`config.mk`:
```
export PLATFORM = asap7
export DESIGN_NAME = alu_arbiter
export DESIGN_NICKNAME = d
export VERILOG_FILES = /design/src/rtl/alu_arbiter.sv
export SDC_FILE = /design/constraint.sdc
export NUM_CORES = 1
export LEC_CHECK = 0
export BUFFER_PORTS_ARGS = -buffer_cell BUFx3_ASAP7_75t_R
export CORE_AREA = 2 2 11.2 11.4
export CORNER = TC
export CTS_BUF_LIST = BUFx4_ASAP7_75t_R BUFx8_ASAP7_75t_R
export CTS_CLUSTER_SIZE = 12
export DETAILED_ROUTE_END_ITERATION = 7
export DIE_AREA = 0 0 13.2 13.4
export PLACE_DENSITY = 0.82
export SLEW_MARGIN = 30
export SYNTH_ARGS = -nofsm -noshare
export SYNTH_HDL_FRONTEND = slang
export SYNTH_HIERARCHICAL = 1
export SYNTH_MINIMUM_KEEP_SIZE = 0
export SYNTH_SLANG_ARGS = --single-unit
```
`constraint.sdc`:
```
# times in ps, capacitances in fF
create_clock -name clk -period 710 [get_ports clk]
set_clock_uncertainty 5 [all_clocks]
set_input_delay 0 -clock clk [delete_from_list [all_inputs] [get_ports clk]]
set_output_delay 0 -clock clk [all_outputs]
set_load 2 [all_outputs]
```
`src/rtl/alu_arbiter.sv`:
```
// alu_arbiter: two requesters share one alu through round-robin arbitration.
// The result of the accepted operation is registered and returned, tagged with
// the requester id, over a valid/ready response channel.
//
// Operation encoding used by the internal alu (unit / op):
//   00 adder   : op[3]=0 ADD, op[3]=1 SUB (wraps modulo 2^OL)
//   01 logic   : 0100 XOR, 0110 OR, 0111 AND, others 0
//   10 shifter : 0011 SLL, 0101 SRL, 1101 SRA (amount = low log2(OL) bits of b), others 0
//   11 compare : 0000 EQ, 0001 NE, 0100 LT, 0101 GE, 0110 GEU, 0111 LTU, others 0
//                result is 0 or 1, zero-extended to OL bits

module alu #(
  parameter int OPERAND_LENGTH = 8
) (
  input  logic [OPERAND_LENGTH-1:0] opd1,
  input  logic [OPERAND_LENGTH-1:0] opd2,
  input  logic [OPERAND_LENGTH-1:0] opd3,
  input  logic [OPERAND_LENGTH-1:0] opd4,
  input  logic                      alu_mux1_select,
  input  logic [1:0]                alu_mux2_select,
  input  logic [3:0]                alu_op_select,
  output logic [OPERAND_LENGTH-1:0] alu_result,
  output logic [OPERAND_LENGTH-1:0] comp_result
);
  localparam int OL = OPERAND_LENGTH;
  localparam int SW = (OL > 1) ? $clog2(OL) : 1;

  // mux1 picks which operand pair feeds the arithmetic units
  logic [OL-1:0]        opx, opy;
  logic signed [OL-1:0] opx_s;
  logic [SW-1:0]        sh;
  logic [OL-1:0]        add_res, log_res, shf_res;
  logic                 cmp_bit;

  assign opx   = alu_mux1_select ? opd3 : opd1;
  assign opy   = alu_mux1_select ? opd4 : opd2;
  assign opx_s = opx;
  assign sh    = opy[SW-1:0];

  // adder: bit 3 of the op selects subtraction
  always_comb begin
    add_res = alu_op_select[3] ? (opx - opy) : (opx + opy);
  end

  // bitwise logic unit
  always_comb begin
    log_res = '0;
    case (alu_op_select)
      4'b0100: log_res = opx ^ opy;
      4'b0110: log_res = opx | opy;
      4'b0111: log_res = opx & opy;
      default: log_res = '0;
    endcase
  end

  // barrel shifter; SRA replicates the sign of the first operand
  always_comb begin
    shf_res = '0;
    case (alu_op_select)
      4'b0011: shf_res = opx << sh;
      4'b0101: shf_res = opx >> sh;
      4'b1101: shf_res = opx_s >>> sh;
      default: shf_res = '0;
    endcase
  end

  // comparator always works on the second operand pair
  always_comb begin
    cmp_bit = 1'b0;
    case (alu_op_select)
      4'b0000: cmp_bit = (opd3 == opd4);
      4'b0001: cmp_bit = (opd3 != opd4);
      4'b0100: cmp_bit = ($signed(opd3) <  $signed(opd4));
      4'b0101: cmp_bit = ($signed(opd3) >= $signed(opd4));
      4'b0110: cmp_bit = (opd3 >= opd4);
      4'b0111: cmp_bit = (opd3 <  opd4);
      default: cmp_bit = 1'b0;
    endcase
  end

  assign comp_result = {{(OL-1){1'b0}}, cmp_bit};

  // mux2 selects the unit whose output appears on alu_result
  always_comb begin
    alu_result = add_res;
    case (alu_mux2_select)
      2'b00:   alu_result = add_res;
      2'b01:   alu_result = log_res;
      2'b10:   alu_result = shf_res;
      default: alu_result = comp_result;
    endcase
  end

endmodule

module alu_arbiter #(
  parameter int OPERAND_LENGTH = 8
) (
  input  logic                      clk,
  input  logic                      rst_n,
  input  logic                      req0_valid,
  output logic                      req0_ready,
  input  logic [OPERAND_LENGTH-1:0] req0_opd_a,
  input  logic [OPERAND_LENGTH-1:0] req0_opd_b,
  input  logic [1:0]                req0_unit,
  input  logic [3:0]                req0_op,
  input  logic                      req1_valid,
  output logic                      req1_ready,
  input  logic [OPERAND_LENGTH-1:0] req1_opd_a,
  input  logic [OPERAND_LENGTH-1:0] req1_opd_b,
  input  logic [1:0]                req1_unit,
  input  logic [3:0]                req1_op,
  output logic                      rsp_valid,
  input  logic                      rsp_ready,
  output logic                      rsp_id,
  output logic [OPERAND_LENGTH-1:0] rsp_data
);
  localparam int OL = OPERAND_LENGTH;

  logic          last_grant;
  logic          grant_any, grant_id;
  logic          slot_free, fire;
  logic [OL-1:0] sel_a, sel_b;
  logic [1:0]    sel_unit;
  logic [3:0]    sel_op;
  logic [OL-1:0] alu_result, comp_result, result;

  // round-robin: a contested cycle goes to whoever did not win last time;
  // with no request grant_id stays 0 so requester 0 fields drive the alu
  always_comb begin
    grant_any = req0_valid | req1_valid;
    grant_id  = (req0_valid & req1_valid) ? ~last_grant : req1_valid;
  end

  // the response register can take a new result when empty or being drained
  assign slot_free  = ~rsp_valid | rsp_ready;
  assign fire       = grant_any & slot_free & rst_n;
  assign req0_ready = grant_any & ~grant_id & slot_free & rst_n;
  assign req1_ready = grant_any &  grant_id & slot_free & rst_n;

  // route the granted requester's fields to the alu
  always_comb begin
    sel_a    = grant_id ? req1_opd_a : req0_opd_a;
    sel_b    = grant_id ? req1_opd_b : req0_opd_b;
    sel_unit = grant_id ? req1_unit  : req0_unit;
    sel_op   = grant_id ? req1_op    : req0_op;
  end

  alu #(.OPERAND_LENGTH(OL)) u_alu (
    .opd1            (sel_a),
    .opd2            (sel_b),
    .opd3            (sel_a),
    .opd4            (sel_b),
    .alu_mux1_select (1'b0),
    .alu_mux2_select (sel_unit),
    .alu_op_select   (sel_op),
    .alu_result      (alu_result),
    .comp_result     (comp_result)
  );

  assign result = (sel_unit == 2'b11) ? comp_result : alu_result;

  // response register and round-robin pointer; a new accept overwrites a
  // draining result, a drain without accept only clears valid
  always_ff @(posedge clk or negedge rst_n) begin
    if (!rst_n) begin
      rsp_valid  <= 1'b0;
      rsp_id     <= 1'b0;
      rsp_data   <= '0;
      last_grant <= 1'b1;
    end else if (fire) begin
      rsp_valid  <= 1'b1;
      rsp_id     <= grant_id;
      rsp_data   <= result;
      last_grant <= grant_id;
    end else if (rsp_ready) begin
      rsp_valid  <= 1'b0;
    end
  end

endmodule

```
==> summary.txt, run 1 <==
Run status
  • Status: complete, no violations

Clock tree
  • H-tree levels: 1
  • CTS sink cnt: 11
  • Gates resized, CTS repair: 0
  • Clock Pin Slew Worst Setup and Hold Paths: 17 ps
  • CTS Buffer Depth: 2
  • CTS Buf Count: 3
  • TritonCTS clock tree: built
  • Root Driver: BUFx4
  • Worst-skew pair later-pin latency: 49 ps
  • Setup bufs post-CTS: 0
  • # hold bufs at CTS: 7

Synthesis
  • Distinct cells, synth: 44
  • Post-Synthesis Cell Area: 47.9 sq um
  • Synthesized area per cell: 0.107 sq um
  • Main combinational cell family by area after synthesis: compound AO/OA/AOI/OAI gates
  • Post-synth ARST share: 100%
  • Simple-gate share of the synthesized area: 29.9%
  • Yosys reg bits: 11
  • Xor/xnor share of the synthesized area: 9.40%
  • Primary FF master, synth: DFFASRHQNx1
  • Cell count after synthesis: 446
  • Seq/Total Area, Yosys: 8.70%
  • Synth top area share: 11.5%
  • Most numerous cell in the Yosys netlist: AO21x1
  • Ys Warns: 33
  • Complex-gate fraction of the synthesized area: 39.1%
  • Cell taking the most area after synthesis: AO21x1
  • Synth area leaders: AO21x1, AND2x2, DFFASRHQNx1
  • Top cells by count, synth: AO21x1, AND2x2, INVx1
  • Post-synthesis adder-cell area fraction: 2.07%

Route
  • Residual DRC count: 0
  • Post-route ant nets: 0
  • Via/cell ratio: 7.09
  • Initial drt markers: 153
  • WL final: 1090 um
  • First-pass DRT Iterations: 4
  • Via count: 4071
  • Average wire per standard cell: 1.89 um

Final layout
  • Area grow syn2layout: 12.7%
  • NumNets Final: 557
  • Fillers: 462
  • Footprint of the multi-input gates: 38.6 sq um
  • Share of layout cells above drive strength 1: 49.6%
  • Ant. Diodes: 0
  • Final Core Density: 64.4%
  • Storage element area: 4.17 sq um

Die
  • Std-Cell Rows: 34
  • Die Width: 13.2 um
  • Core box area: 83.8 sq um
  • Chip Height: 13.4 um
  • Die ar.: 177 sq um
  • Initial Util: 57.2%
  • Boundary Pins: 61

GRT
  • GRT Overall Usage: 7.31%
  • GR Overflow Total: 0
  • Vias in the first global route: 3760
  • First-pass GRT wire length: 1790 um
  • Largest net degree at the start of global routing: 25

Worst setup path
  • Critical path class: reg2reg
  • Worst Setup Start Kind: flop
  • R2R Setup Slk: 89 ps
  • Critical path startpoint: last_grant
  • Worst endpoint data arrival time: 658 ps
  • Reg2reg end: rsp_data[7]
  • Worst-case reg-to-reg path depth: 15
  • Crit path required time: 748 ps
  • CP Capture Type: flop
  • CP max FO: 23
  • Reg2Reg Launch Point: last_grant

Power
  • Power Dens Cells: 3900 nW/um^2
  • Pwr Total: 211 uW
  • Leakage power: 0.0431 uW
  • Peak VDD IR: 1120 uV

Timing
  • Hold_ws: 3.70 ps
  • RSZ-0062 raised after global routing: no
  • Max Slew Vio Count: 0
  • Worst slew margin: 56.3%
  • Final worst slack: 89.5 ps
  • Period utilisation layout: 87.4%
  • Min Tclk post-route: 621 ps
  • Worst-margin pin slew: 140 ps
  • Highest Clock Rate: 1.61 GHz
  • Endpoints failing setup: 0
  • Setup TNS: 0 ps
  • Hold Fails Final Rpt: 0

Worst hold path
  • Hold endpoint: rsp_valid
  • HP Class: in2reg
  • Worst Hold Path Cells: 4
  • Hold Crit Start: req0_valid

Placed design
  • Final HPWL DP: 906 um
  • IO buf count: 60
  • Gpl congestion: 0.601
  • Post-Place Setup Slack: 99.5 ps

Run
  • Max-cap viol count: 0
## layout by cell type, fill, tap and decap left out, types with 17 or more instances in the layout
master and count:
OA211x2 22, BUFx3 61, AND2x2 57, OA21x2 17
XNOR2x2 22, AND3x1 27, NAND2x1 20, OR2x2 26
AO21x1 63, INVx1 41
## final cells by class
type	instances	area share, %
Tap cell	68	3.67
Timing Repair Buffer	68	10.8
Clock buffer	4	0.756
Tie cell	26	2.11
Inverter	42	3.46
Sequential cell	11	7.72
Multi-Input combinational cell	355	71.5
## cells by family after synthesis
group / count (synthesis)
and+or+nand+nor: 160
DFF: 11
other: 3
xor gates and xnor gates: 28
buffers and inverters: 77
adders and majority gates: 7
AOI/OAI and AO/OA: 160
## critical path, cell delays in order (launching register included)
cell and delay (ps):
DFFASRHQNx1 74, OA21x2 55, AND2x2 35, AO21x1 36
AO21x1 61, OR5x1 68, OA31x2 36, AO21x1 30
OA211x2 44, AO21x1 24, OR4x1 39, AO31x2 22
INVx1 9, NAND2x1 10, AO211x2 26, OA211x2 34
## worst max path at each step
stage / slack (ps) / to / cells after the start
6_report: 89 / rsp_data[7] / 15
5_1_grt: 74 / rsp_data[6] / 16
4_1_cts: 96 / rsp_data[7] / 15
3_5_place_dp: 100 / rsp_data[7] / 15
3_3_place_gp: 107 / rsp_data[7] / 15
2_1_floorplan: 152 / rsp_data[6] / 18
## flip-flops by register name (all words and copies together), names as in the netlist
| signal | cells |
|---|---|
| last_grant | 1 |
| rsp_valid | 1 |
| rsp_data | 8 |
| rsp_id | 1 |
## through the flow
stage | cell area (sq um) | std cells
6_report | 54.0 | 574
5_1_grt | 54.0 | 574
4_1_cts | 54.0 | 574
3_5_place_dp | 53.1 | 563
3_3_place_gp | 53.1 | 563
2_1_floorplan | 48.9 | 469
## per-layer routing
metal / wire length, um / up-vias / share of wire [%] / GRT usage (%)
M1: - / 1661 / - / -
M2: 388 / 2134 / 36 / 15.2
M3: 560 / 248 / 52 / 15.9
M4: 105 / 28 / 9.7 / 2.18
M5: 30 / 0 / 2.8 / 1.67
M6: 0 / 0 / 0 / 0
M7: 0 / - / 0 / 0
## power breakdown
group	internal, uW	total, uW	switching (uW)
Sequential	23.1	25.3	2.12
Clock	10.1	16.6	6.55
Combinational	89.4	169	79.2
Power figures use the tool's default switching activity.
==> inputs of run 2 (changes only) <==
GPL_TIMING_DRIVEN = 0   (was default)
==> run 2 against run 1 <==
  * Clock-buffer cell count is 1 lower
  * Sequential share of layout area is 0.42 points lower
  * Via count is 3.1% higher
  * Hold slack worse by 0.49 ps
  * Global-route usage hardly changed
  * Final cell count is 6.1% higher
  * Wire length hardly changed
  * Largest power group unchanged
==> summary.txt, run 2 (synthesis gave the netlist of run 1 again) <==
Power
  • Leakage power: 0.0478 uW
  • Pint: 126 uW
  • Power Dens Cells: 3780 nW/um^2
  • Peak VDD IR: 1150 uV
  • Clock power frac: 6.9%
  • Switching power: 89.5 uW
  • Net Sw Frac: 41.5%
  • Gate power share: 81.3%
  • Flop pwr share: 11.7%

Timing
  • Worst-margin pin slew: 73.7 ps
  • Setup TNS: 0 ps
  • Max Slew Vio Count: 0
  • Highest Clock Rate: 1.67 GHz
  • RSZ-0062 raised after global routing: no
  • Endpoints failing setup: 0
  • Min Tclk post-route: 600 ps
  • Hold Fails Final Rpt: 0
  • Period utilisation layout: 84.5%
  • Worst slew margin: 77.0%
  • Hold_ws: 3.20 ps

Worst setup path
  • Worst-case reg-to-reg path depth: 18
  • CP cell instances: OAI21x1 > BUFx3 > BUFx3 > AO21x1 > AOI21x1 > BUFx2 > BUFx2 > NOR2x1 > FAx1 > MAJx2 > AO21x1 > MAJx2 > AND4x1 > OR3x1 > INVx1 > NAND2x1 > AO211x2 > OA211x2
  • Reg2Reg Launch Point: last_grant
  • Buffers & Inverters on Critical Path: 5
  • R2R Setup Slk: 110 ps
  • CP delay by family, top: compound AO/OA/AOI/OAI gates
  • CP Capture Type: flop
  • Crit-path slowest cell: DFFASRHQNx1
  • Worst Setup Start Kind: flop
  • Crit-path max cell delay: 75 ps
  • Critical path class: reg2reg
  • Crit path required time: 748 ps
  • CP max FO: 10
  • Reg2reg end: rsp_data[6]
  • Worst endpoint data arrival time: 637 ps

Route
  • Top Layer Used: M7
  • Wire length on M4: 108 um
  • Via/cell ratio: 6.89
  • Initial drt markers: 103
  • Average wire per standard cell: 1.78 um
  • Via count: 4199
  • M3 wire len: 560 um
  • WL final: 1090 um
  • Post-route ant nets: 0
  • First-pass DRT Iterations: 3
  • M2 Wirelength: 379 um
  • Residual DRC count: 0

GRT
  • GR Overflow Total: 0
  • First-pass GRT wire length: 1800 um
  • Largest net degree at the start of global routing: 12
  • GRT Overall Usage: 7.36%
  • Vias in the first global route: 3972

Final layout
  • Commonest non-fill, non-tap cells in the layout: BUFx3, AO21x1, AND2x2
  • Storage element area: 4.17 sq um
  • Top reg by flops: rsp_data
  • Share of layout cells above drive strength 1: 52.9%
  • Fillers: 479
  • Ant. Diodes: 0
  • Max reg flops: 8
  • NumNets Final: 592
  • Footprint of the multi-input gates: 38.6 sq um
  • Area grow syn2layout: 19.2%

Placed design
  • Final HPWL DP: 929 um
  • Gpl congestion: 0.619
  • IO buf count: 60

Die
  • Die ar.: 177 sq um
  • Core box area: 83.8 sq um
  • Chip Height: 13.4 um
  • Initial Util: 57.2%
  • Die Width: 13.2 um
  • Std-Cell Rows: 34
  • Boundary Pins: 61

Worst hold path
  • Hold Crit Start: req1_valid
  • HP Class: in2reg
  • Hold endpoint: rsp_valid
  • Worst Hold Path Cells: 4

Clock tree
  • CTS Buffer Depth: 2
  • Root Driver: BUFx4
  • CTS sink cnt: 11
  • CTS Buf Count: 3
  • Clock Pin Slew Worst Setup and Hold Paths: 18 ps
  • TritonCTS clock tree: built
  • Gates resized, CTS repair: 0
  • H-tree levels: 1
  • Worst-skew pair later-pin latency: 49 ps

Run status
  • Status: complete, no violations

Run
  • Max-cap viol count: 0
## run 2: cell types whose count changed in the layout (fill, tap and decap cells not counted)
| cell | change |
|---|---|
| BUFx4 | -1 |
| BUFx4f | +1 |
| BUFx6f | +2 |
| BUFx2 | +28 |
| BUFx3 | +2 |
| BUFx12f | +2 |
| INVx2 | +1 |
## run 2: area by class of cell
class                   count  area share [%]
multi-input cells         355            67.6
repair buffers             68            10.2
flip-flops and latches     11            7.30
plain buffers              35            5.54
well taps                  68            3.47
inverters                  42            3.27
tie cells                  26            1.99
clock buffers               3           0.536
clock inverters             1           0.102
## run 2: repair_timing
action                                 4_1_cts  5_1_grt
endpoints found under the hold margin       14        0
setup buffers                                0        0
hold buffers                                 8        0
setup endpoints to repair                    0        0
## run 2: worst reg2reg max path, stage delays in order, from the launching register on
cell and delay, ps:
DFFASRHQNx1 75, OAI21x1 40, BUFx3 40, BUFx3 33
AO21x1 39, AOI21x1 17, BUFx2 34, BUFx2 38
NOR2x1 26, FAx1 30, MAJx2 35, AO21x1 26
MAJx2 32, AND4x1 19, OR3x1 28, INVx1 10
NAND2x1 10, AO211x2 23, OA211x2 34
## run 2: power by group through the flow
stage	Sequential (uW)	Clock, uW	Combinational, uW
2_1_floorplan	25.4	0	148
3_3_place_gp	25.6	0	172
3_5_place_dp	25.7	0	174
4_1_cts	25.3	15.1	175
5_1_grt	25.5	15.9	183
6_report	25.3	15.0	175
## run 2: worst max path at each step
| stage | from | to | slack (ps) | cells past startpoint |
|---|---|---|---|---|
| finish | last_grant | rsp_data[6] | 110 | 18 |
| global route | last_grant | rsp_data[6] | 92 | 18 |
| CTS | last_grant | rsp_data[6] | 114 | 18 |
| detailed placement | last_grant | rsp_data[6] | 119 | 18 |
| global placement | last_grant | rsp_data[6] | 119 | 18 |
| floorplan | last_grant | rsp_data[6] | 152 | 18 |
## run 2: metal layers
metal | GRT usage [%] | up-vias
M7 | 0.229 | -
M6 | 0.0342 | 2
M5 | 1.86 | 2
M4 | 2.40 | 37
M3 | 16.2 | 245
M2 | 14.7 | 2182
M1 | - | 1731
## run 2: through the flow
stage	std cells	setup slack [ps]	area, sq um	utilization (%)	power (uW)
2_1_floorplan	469	152	48.9	-	173
3_3_place_gp	597	119	56.1	67.0	198
3_5_place_dp	597	119	56.1	67.0	200
4_1_cts	609	114	57.1	68.2	215
5_1_grt	609	91.6	57.1	68.2	225
6_report	609	110	57.1	68.2	216
